[config.mk]
export PLATFORM = ihp-sg13g2
export DESIGN_NAME = seg7_scan_driver
export DESIGN_NICKNAME = d
export VERILOG_FILES = /design/src/rtl/seg7_pkg.sv /design/src/rtl/bcd_to_seg7.sv /design/src/rtl/seg7_scan_driver.sv
export SDC_FILE = /design/constraint.sdc
export NUM_CORES = 1
export LEC_CHECK = 0
export BUFFER_PORTS_ARGS = -buffer_cell sg13g2_buf_2
export CAP_MARGIN = 40
export CORE_MARGIN = 20
export CORE_UTILIZATION = 50
export DETAILED_ROUTE_END_ITERATION = 10
export GPL_TIMING_DRIVEN = 0
export HOLD_SLACK_MARGIN = 0.03
export PLACE_DENSITY_LB_ADDON = 0.25
export SETUP_SLACK_MARGIN = 0.02
export SLEW_MARGIN = 20
export SYNTH_ARGS = -nofsm -noshare
export SYNTH_HDL_FRONTEND = slang
export SYNTH_SLANG_ARGS = --single-unit
[constraint.sdc]
create_clock -name clk -period 1.62 [get_ports clk]
set_input_delay 0.324 -clock clk [delete_from_list [all_inputs] [get_ports clk]]
set_output_delay 0.324 -clock clk [all_outputs]
set_load 0.005 [all_outputs]
[src/rtl/seg7_pkg.sv]
// seg7_pkg: scan state type, active-high segment constants and the BCD decode
// function shared by the seven-segment scan driver and its decoder.
`default_nettype none

package seg7_pkg;

   typedef enum logic [0:0] {
      SCAN_ONES = 1'b0,
      SCAN_TENS = 1'b1
   } scan_state_t;

   // Segment order is {g,f,e,d,c,b,a}, active-high.
   localparam logic [6:0] SEG_0    = 7'b0111111;
   localparam logic [6:0] SEG_1    = 7'b0000110;
   localparam logic [6:0] SEG_2    = 7'b1011011;
   localparam logic [6:0] SEG_3    = 7'b1001111;
   localparam logic [6:0] SEG_4    = 7'b1100110;
   localparam logic [6:0] SEG_5    = 7'b1101101;
   localparam logic [6:0] SEG_6    = 7'b1111101;
   localparam logic [6:0] SEG_7    = 7'b0000111;
   localparam logic [6:0] SEG_8    = 7'b1111111;
   localparam logic [6:0] SEG_9    = 7'b1101111;
   localparam logic [6:0] SEG_DASH = 7'b1000000;
   localparam logic [6:0] SEG_OFF  = 7'b0000000;

   function automatic logic [6:0] bcd_to_seg(input logic [3:0] bcd);
      logic [6:0] seg;
      case (bcd)
         4'd0:    seg = SEG_0;
         4'd1:    seg = SEG_1;
         4'd2:    seg = SEG_2;
         4'd3:    seg = SEG_3;
         4'd4:    seg = SEG_4;
         4'd5:    seg = SEG_5;
         4'd6:    seg = SEG_6;
         4'd7:    seg = SEG_7;
         4'd8:    seg = SEG_8;
         4'd9:    seg = SEG_9;
         default: seg = SEG_DASH;
      endcase
      return seg;
   endfunction

endpackage

`default_nettype wire

[src/rtl/bcd_to_seg7.sv]
// bcd_to_seg7: combinational BCD to active-high seven-segment decoder;
// codes 10-15 show a dash.
`default_nettype none

module bcd_to_seg7
   import seg7_pkg::*;
(
   input  logic [3:0] bcd,
   output logic [6:0] seg
);

   assign seg = bcd_to_seg(bcd);

endmodule

`default_nettype wire

[src/rtl/seg7_scan_driver.sv]
// seg7_scan_driver: two-digit multiplexed seven-segment driver with per-slot
// guard interval, frame-atomic digit capture and optional leading-zero blanking.
`default_nettype none

module seg7_scan_driver
   import seg7_pkg::*;
#(
   parameter int REFRESH_DIV  = 50000,
   parameter int GUARD_CYCLES = 500,
   parameter int ACTIVE_LOW   = 1
) (
   input  logic       clk,
   input  logic       reset,
   input  logic [3:0] dig_ones,
   input  logic [3:0] dig_tens,
   input  logic       blank_lead_zero,
   output logic [6:0] seg,
   output logic [1:0] an,
   output logic       frame_start
);

   localparam int            CW      = (REFRESH_DIV > 2) ? $clog2(REFRESH_DIV) : 1;
   localparam logic [CW-1:0] CNT_MAX = CW'(REFRESH_DIV - 1);
   localparam logic [CW:0]   GUARD   = (CW + 1)'(GUARD_CYCLES);
   localparam logic          POL     = (ACTIVE_LOW != 0);

   scan_state_t   state;
   scan_state_t   state_next;
   logic [CW-1:0] cnt;
   logic [3:0]    sh_ones;
   logic [3:0]    sh_tens;

   logic       slot_end;
   logic       in_guard;
   logic       capture;
   logic       tens_blank;
   logic [3:0] dig_sel;
   logic [6:0] seg_dec;
   logic [6:0] seg_next;
   logic [1:0] an_next;

   assign slot_end   = (cnt == CNT_MAX);
   assign in_guard   = ({1'b0, cnt} < GUARD);
   assign capture    = (state == SCAN_TENS) && slot_end;
   assign tens_blank = blank_lead_zero && (sh_tens == 4'd0);
   assign dig_sel    = (state == SCAN_TENS) ? sh_tens : sh_ones;

   bcd_to_seg7 u_dec (
      .bcd (dig_sel),
      .seg (seg_dec)
   );

   always_ff @(posedge clk) begin
      if (reset) begin
         state <= SCAN_ONES;
      end else begin
         state <= state_next;
      end
   end

   always_comb begin
      state_next = state;
      if (slot_end) begin
         state_next = (state == SCAN_ONES) ? SCAN_TENS : SCAN_ONES;
      end
   end

   // Active-high intent; polarity is applied at the output register.
   always_comb begin
      seg_next = SEG_OFF;
      an_next  = 2'b00;
      if (!in_guard) begin
         if (state == SCAN_ONES) begin
            an_next  = 2'b01;
            seg_next = seg_dec;
         end else if (!tens_blank) begin
            an_next  = 2'b10;
            seg_next = seg_dec;
         end
      end
   end

   always_ff @(posedge clk) begin
      if (reset) begin
         cnt     <= '0;
         sh_ones <= 4'd0;
         sh_tens <= 4'd0;
      end else begin
         cnt <= slot_end ? '0 : cnt + 1'b1;
         if (capture) begin
            sh_ones <= dig_ones;
            sh_tens <= dig_tens;
         end
      end
   end

   always_ff @(posedge clk) begin
      if (reset) begin
         seg         <= SEG_OFF ^ {7{POL}};
         an          <= 2'b00 ^ {2{POL}};
         frame_start <= 1'b0;
      end else begin
         seg         <= seg_next ^ {7{POL}};
         an          <= an_next ^ {2{POL}};
         frame_start <= capture;
      end
   end

endmodule

`default_nettype wire

==> metrics.txt, run 1 <==
Design Power=1.60 mW; delay-heaviest family, CP=simple AND/OR/NAND/NOR gates; RePlAce Congestion=0.477; Tap Cells=0; Worst R2R Path Depth=4; relative slew slack=84.5%; CP bufs+invs=0; Synth cell types=27; setup bufs post-CTS=0; Metal3 wire length=2290 um; Mapped Area=3240 um2; CP max stage cell=a221oi_1; DR top layer=Metal5; hold buffer count at cts=0; Hold Startpoint=dig_ones[0]; Clock Latency Late Sink=0.22 ns; cts bufs inserted=9; first-pass GRT wire length=8240 um; Placeable Area=6060 um2; area share of the largest cell type after synthesis=53.0%; largest area contributor in the netlist=dfrbpq_1; setup_tns=0 ns; Iter 0 DRT Violations=59; vias in the first global route=1433; final core occ=63.9%; PD cells=414 nW/um2; register bit total from synthesis=35; status=finished, final reports clean; die width=120 um; dpl cell area=3710 um2; max-slew violations=0; Max Clk Rate=732 MHz; ANT cells=0; row cnt=20; Die Y-Extent=120 um; Worst setup SP type=flip-flop; Sink Count=35; Worst-Margin Slew=0.388 ns; reg2reg start=cnt[6]; hpwl dp=3760 um; overflow left after global routing=0; wl on Metal2=2650 um; max-cap viol count=0; Crit path arrival time=1.45 ns; worst path cell trace=nand3_1 -> or3_1 -> a221oi_1 -> nand3_1; RSZ-0062 raised after global routing=no; pins over their fanout limit=0; # fillers=329; ranking of synthesized cells by area=dfrbpq_1, nor2_1, xnor2_1; most frequent CP cell=nand3_1; Mean Syn Cell Area=17.0 um2; CP Capture Type=flip-flop; Tcrit/Tclk final=84.4%; routed wire length=5000 um; H-tree depth=3; post-DR vias/cell=5.28; Worst Clk Skew=0.00463 ns; CTS root buffer=buf_4; CTS clk-pin slew, worst paths=0.04 ns; top_reg_cell synth=dfrbpq_1; HP Class=input pin to flip-flop; slowest stage delay, CP=0.36 ns; Max Buffers Root-to-Sink=2; WHS Endpoint=sh_ones[0]; drt first pass iters=4; Avg WL per Cell=18.9 um; initial antenna violation count=0; worst r2r dst=seg[5]; final instance area=3870 um2; share of layout cells above drive strength 1=12.5%; IO buf count=19; Final Critical Period=1.37 ns; final hold violations=0; WL Metal4=55 um; Resize count post-CTS=0; register area share after synthesis=53.0%; FF-to-FF setup slack=0.25 ns; Hold Path Cell Cnt=3; die area=14500 um2; Worst path depth=4; Setup violations, final=0; leakage=149 nW; crit path max fanout=7; Area Growth Syn to Fin=19.6%; I/O pins=21; largest net degree at the start of global routing=9; Max VDD drop=6.07 mV; gr usage total=5.33%; via count=1400; WS Path Type=flip-flop to flip-flop; commonest cells in the netlist=dfrbpq_1, nor2_1, nand2b_1, o21ai_1, xnor2_1; yosys warns=1; CP required=1.71 ns; synthesized instance count=190; top-count cell post-synth=dfrbpq_1; TritonCTS clock tree=built; fin nets=273; final routed DRC violation total=0; Setup WS post-layout=0.253 ns; Place WS=0.235 ns; initial core utilization=53.4%; ANT nets after route=0
## flip-flops by register name (all words and copies together), names as in the netlist
signal / cells
cnt: 16
seg: 7
sh_ones: 4
sh_tens: 4
an: 2
frame_start: 1
state: 1
## area by class of cell
type	instances	area, um2	share of cell area [%]
sequential	35	1710	44.3
multi-input combinational	139	1390	36.0
tie	35	254	6.56
timing repair buffer	27	230	5.95
clock buffer	9	131	3.38
buffer	11	98.0	2.53
clock inverter	5	27.2	0.703
inverter	4	21.8	0.563
## cells by family (layout without fill, tap and decap cells)
logic type             count (synthesis)  in the layout  synth area share [%]
AO/OA/AOI/OAI                         24             24                  7.01
XOR/XNOR                              14             14                  6.28
buffers and inverters                 15             56                  3.70
flip-flops                            35             35                  53.0
multiplexers                           5              5                  2.80
other                                  1             35                 0.224
AND/OR/NAND/NOR                       96             96                  27.0
## metal layers
| layer | track usage (%) | vias up |
|---|---|---|
| Metal1 | - | 798 |
| Metal5 | 0 | - |
| Metal3 | 8.69 | 15 |
| Metal2 | 13.2 | 585 |
| Metal4 | 0 | 2 |
## tightest hold or removal path, stage by stage
cell and delay, ns:
buf_2 0.06, nand4_1 0.04, o21ai_1 0.04
## stage by stage
step | instances | hold WS, ns
finish | 265 | 0.260
detailed placement | 251 | 0.295
CTS | 265 | 0.254
global placement | 243 | 0.290
floorplan | 224 | 0.277
global route | 265 | 0.235
## how the worst max path moves through the flow
stage,start,slack (ns),to
6_report,cnt[6],0.25,seg[5]
5_1_grt,cnt[6],0.12,seg[5]
4_1_cts,cnt[6],0.22,seg[5]
3_5_place_dp,cnt[6],0.24,seg[5]
3_3_place_gp,cnt[6],0.23,seg[5]
2_1_floorplan,cnt[6],0.48,seg[5]
## cell usage in the layout (no fill, tap or decap), types with 2 or more instances in the layout
cell,instances
nand4_1,11
nor4_1,9
tiehi,35
nand3_1,9
nand3b_1,2
or4_1,2
a21oi_1,8
nor3_1,4
or2_1,5
mux2_1,5
nand2_1,11
xor2_1,2
buf_1,15
buf_4,11
dfrbpq_1,35
o21ai_1,14
xnor2_1,12
and2_1,2
nor2_1,24
buf_2,21
inv_1,9
nand2b_1,14
## power breakdown
| part | total (mW) | internal (mW) | switching, mW |
|---|---|---|---|
| clock network | 0.418 | 0.212 | 0.206 |
| registers | 1.15 | 1.14 | 0.00436 |
| logic | 0.0369 | 0.0162 | 0.0206 |
| total | 1.60 | 1.37 | 0.231 |
No activity file was read; power rests on OpenSTA's default activity.
==> inputs of run 2 (changes only) <==
- ABC_AREA: default -> 1
- clock period: 1.62 -> 1.4 ns (I/O delays scaled with it)
==> metrics.txt, run 2 <==
worst r2r dst=cnt[10]; Mapped Area=2980 um2; Sink Count=35; Hold Path Cell Cnt=3; Max Buffers Root-to-Sink=2; Area Growth Syn to Fin=23.5%; fin nets=278; drt first pass iters=4; leakage=128 nW; crit path max fanout=5; commonest cells in the netlist=inv_1, dfrbpq_1, nor2_1; Worst-Margin Slew=0.212 ns; max FFs per register=16; RePlAce Congestion=0.504; first-pass GRT wire length=7400 um; area share of the largest cell type after synthesis=57.6%; Worst R2R Path Depth=10; die width=117 um; final instance area=3680 um2; CP required=1.49 ns; Max VDD drop=3.81 mV; Worst Clk Skew=0.00543 ns; max-cap viol count=0; initial core utilization=53.9%; WHS Endpoint=sh_tens[1]; share of layout cells above drive strength 1=17.8%; Setup violations, final=0; setup_tns=0 ns; Mean Syn Cell Area=15.7 um2; top-count cell post-synth=inv_1; worst hold slack=0.238 ns; ranking of synthesized cells by area=dfrbpq_1, inv_1, nor2_1; die area=13700 um2; Clock Latency Late Sink=0.21 ns; row cnt=19; Tap Cells=0; overflow left after global routing=0; final hold violations=0; via count=1313; largest net degree at the start of global routing=9; post-DR vias/cell=4.86; register area share after synthesis=57.6%; Synth cell types=24; pins over their fanout limit=0; max-slew violations=0; CTS root buffer=buf_4; ANT nets after route=0; H-tree depth=3; CP Capture Type=flip-flop; RSZ-0062 raised after global routing=no; HP Class=input pin to flip-flop; cts bufs inserted=9; TritonCTS clock tree=built; Hold Startpoint=dig_tens[1]; PD cells=500 nW/um2; Iter 0 DRT Violations=55; dpl cell area=3410 um2; initial antenna violation count=0; IO buf count=20; top_reg_cell synth=dfrbpq_1; reg2reg start=cnt[0]; Placeable Area=5520 um2; CTS clk-pin slew, worst paths=0.04 ns; WS Path Type=flip-flop to flip-flop; yosys warns=1; Avg WL per Cell=17.2 um; synthesized instance count=190; hpwl dp=3530 um; largest area contributor in the netlist=dfrbpq_1; most common cell after layout, fill and taps aside=inv_1; Worst setup SP type=flip-flop; Max Clk Rate=800 MHz; Crit path arrival time=1.34 ns; I/O pins=21; most frequent cells in the layout=inv_1, dfrbpq_1, tiehi; register bit total from synthesis=35; ANT cells=0; gr usage total=4.92%; status=finished, final reports clean; routed wire length=4650 um; Final Critical Period=1.25 ns; hold buffer count at cts=0; final routed DRC violation total=0; final core occ=66.6%; largest registers=cnt (16), seg (7); Die Y-Extent=117 um; Tcrit/Tclk final=89.3%; relative slew slack=91.5%; largest reg by FF count=cnt; vias in the first global route=1334; FF-to-FF setup slack=0.15 ns
-- run 2: cell types whose count changed in the layout (fill, tap and decap cells not counted), moves of 4 or more --
cell      before  now
buf_1         15   10
inv_1          9   39
inv_2          0    4
mux2_1         5    0
nand2_1       11   22
nand2b_1      14    2
nand3_1        9    5
nand4_1       11    4
nor3_1         4   12
nor4_1         9    0
o21ai_1       14   18
or2_1          5    0
xnor2_1       12    0
-- run 2: cell families after synthesis --
| family | synth area share (%) |
|---|---|
| AOI/OAI and AO/OA | 10.1 |
| other | 0.244 |
| xor gates and xnor gates | 0.488 |
| buffers and inverters | 7.56 |
| and+or+nand+nor | 24.0 |
| DFF | 57.6 |
-- run 2: what timing repair did --
| item | CTS | global route |
|---|---|---|
| endpoints found under the setup margin | 8 | 19 |
| gates cloned | 0 | 0 |
| pin swaps | 1 | 5 |
| resized for setup | 1 | 5 |
| setup buffers | 1 | 10 |
-- run 2: area by class of cell --
type,count,area (um2)
clock inverters,5,27.2
repair buffers,32,272
flip-flops and latches,35,1710
tie cells,35,254
clock buffers,9,131
plain buffers,1,14.5
multi-input cells,115,1050
fillers,292,1840
inverters,38,214
-- run 2: worst max-delay path, cell delays in order, from the launching register on --
cell and delay [ns]:
dfrbpq_1 0.21, nand2_2 0.07, nor3_2 0.18, nand2b_1 0.12, nor2_1 0.11, inv_1 0.07, nor2_1 0.10, nand2_1 0.07
inv_1 0.06, o21ai_1 0.06, a21oi_1 0.06
-- run 2: per-stage QoR --
stage                     worst slack, ns  instances  total power, mW
after CTS                          0.0479        260             1.85
after global placement              0.119        244             1.37
after global routing              0.00465        270             1.90
after floorplan                     0.316        224             1.36
after detailed placement          -0.0774        245             1.38
final                               0.150        270             1.84
-- run 2: worst max-delay path by stage --
stage	start	slack, ns	to	cells after the start
after floorplan	cnt[0]	0.32	cnt[15]	7
after global placement	cnt[0]	0.12	cnt[12]	8
after detailed placement	cnt[0]	-0.08	cnt[12]	9
after CTS	cnt[10]	0.05	cnt[12]	8
after global routing	cnt[0]	0.005	cnt[10]	10
final	cnt[0]	0.15	cnt[10]	10
-- run 2: power by group --
group	total (mW)	internal, mW	switching [mW]
registers	1.32	1.32	0.00298
clock network	0.472	0.246	0.226
logic	0.0429	0.0146	0.0283
-- run 2: metal layers --
metal | routed length [um] | GRT usage, % | vias to the layer above
Metal5 | 0 | 0 | -
Metal4 | 54 | 0 | 0
Metal3 | 2020 | 7.53 | 14
Metal2 | 2580 | 12.8 | 541
Metal1 | - | - | 758
==> inputs of run 3 (changes only) <==
- CORE_UTILIZATION: 50 -> 40
==> metrics.txt, run 3 (synthesized netlist as in run 2, its figures left out) <==
status=finished, final reports clean; fin nets=273; Place WS=-0.0777 ns; via count=1278; sequential power share=71.8%; delay-heaviest family, CP=simple AND/OR/NAND/NOR gates; gr usage total=4.25%; cts bufs inserted=9; CP startpoint=cnt[0]; FF-to-FF setup slack=0.10 ns; relative slew slack=92.1%; ANT nets after route=0; Clk pwr share=26.0%; overflow left after global routing=0; Hold Path Cell Cnt=3; Worst setup SP type=flip-flop; Multi-input gate area=1050 um2; max FFs per register=16; initial core utilization=41.6%; IO buf count=20; wl on Metal2=2520 um; Metal3 wire length=1900 um; Tap Cells=0; initial antenna violation count=0; WS Path Type=flip-flop to flip-flop; Worst path depth=8; Setup WS post-layout=0.101 ns; WL Metal4=42 um; H-tree depth=3; drt first pass iters=4; row cnt=22; CTS clk-pin slew, worst paths=0.04 ns; Cells after DPL=245; PD cells=506 nW/um2; final hold violations=0; TritonCTS clock tree=built; routed wire length=4470 um; largest registers=cnt (16), seg (7); Max Clk Rate=770 MHz; Iter 0 DRT Violations=32; hpwl dp=3380 um; Final Critical Period=1.30 ns; Area Growth Syn to Fin=22.2%; Gate power share=2.2%; die width=126 um; Sw Share=14.3%; final routed DRC violation total=0; CP max stage cell=dfrbpq_1; Worst-Margin Slew=0.199 ns; Placeable Area=7150 um2; max-slew violations=0; Max VDD drop=5.39 mV; Setup violations, final=0; Clock Latency Late Sink=0.22 ns; crit path to=cnt[15]; Design Power=1.84 mW; CP Capture Type=flip-flop; fin cells=265; I/O pins=21; max-cap viol count=0; # fillers=440; HP Class=input pin to flip-flop; most frequent cells in the layout=inv_1, dfrbpq_1, tiehi; CP required=1.51 ns; post-DR vias/cell=4.82; leakage=228 nW; hold buffer count at cts=0; Sink Count=35; most frequent CP cell=nor3_2; Switching Power=0.263 mW; Die Y-Extent=126 um; Tcrit/Tclk final=92.8%; worst path cell trace=nand2_2 -> nor3_2 -> buf_1 -> nand4_1 -> nor3_2 -> nand3_1 -> nand2b_2 -> nor2b_2; worst r2r dst=cnt[15]; CTS root buffer=buf_4; Worst R2R Path Depth=8; RSZ-0062 raised after global routing=yes; largest net degree at the start of global routing=9; RePlAce Congestion=0.476; share of layout cells above drive strength 1=17.4%; CP bufs+invs=1; Worst Clk Skew=0.00337 ns; worst hold slack=0.221 ns; slowest stage delay, CP=0.21 ns; ANT cells=0; Crit path arrival time=1.41 ns; crit path max fanout=5; Avg WL per Cell=16.8 um; Max Buffers Root-to-Sink=2; die area=15900 um2; largest reg by FF count=cnt; most common cell after layout, fill and taps aside=inv_1; reg2reg start=cnt[0]; sequential cell area=1710 um2; first-pass GRT wire length=7330 um; pins over their fanout limit=0; vias in the first global route=1320; Int Pwr=1.58 mW
## run 3: cell count changes in the layout (fill, tap and decap cells not counted)
cell   before  now
buf_1      10    6
buf_2      22   21
inv_1      39   40
inv_2       4    3
## run 3: metal layers
layer / vias to the layer above / track usage, % / part of all wire [%]
Metal5: - / 0 / 0
Metal2: 523 / 11.2 / 57
Metal4: 0 / 0 / 0.94
Metal1: 745 / - / -
Metal3: 10 / 6.40 / 43
## run 3: cell type report
| type | instances | share of cell area, % |
|---|---|---|
| Tie cell | 35 | 6.99 |
| Clock buffer | 9 | 3.59 |
| Sequential cell | 35 | 47.2 |
| Timing Repair Buffer | 27 | 6.44 |
| Multi-Input combinational cell | 115 | 28.8 |
| Clock inverter | 5 | 0.749 |
| Inverter | 38 | 5.84 |
| Buffer | 1 | 0.399 |
## run 3: through the flow
step | cell area [um2] | utilization [%] | setup TNS (ns)
after floorplan | 3220 | - | 0
after global placement | 3400 | 47.6 | 0
after detailed placement | 3410 | 47.7 | -0.559
after CTS | 3590 | 50.3 | 0
after global routing | 3640 | 50.9 | -0.0190
final | 3640 | 50.9 | 0
## run 3: timing repair
| action | CTS | global route |
|---|---|---|
| pin swaps | 1 | 2 |
| endpoints found under the setup margin | 8 | 17 |
| setup buffers | 1 | 5 |
| gates resized for setup | 2 | 3 |
## run 3: worst reg2reg max path, stage by stage (launching register included)
cell and delay, ns:
dfrbpq_1 0.21, nand2_2 0.08, nor3_2 0.17, buf_1 0.12, nand4_1 0.14, nor3_2 0.18, nand3_1 0.15, nand2b_2 0.05
nor2b_2 0.09
## run 3: worst min-delay path by stage
stage | startpoint | to | slack (ns)
2_1_floorplan | cnt[0] | cnt[0] | 0.26
3_5_place_dp | cnt[0] | cnt[0] | 0.28
5_1_grt | dig_tens[1] | sh_tens[1] | 0.21
6_report | dig_tens[1] | sh_tens[1] | 0.22
4_1_cts | dig_tens[2] | sh_tens[2] | 0.21
3_3_place_gp | cnt[0] | cnt[0] | 0.27
## run 3: power groups by stage
stage          Sequential, mW  Combinational (mW)  Clock, mW
3_3_place_gp             1.34              0.0372          0
6_report                 1.32              0.0405      0.479
3_5_place_dp             1.34              0.0383          0
2_1_floorplan            1.34              0.0237          0
5_1_grt                  1.32              0.0468      0.537
4_1_cts                  1.32              0.0387      0.498
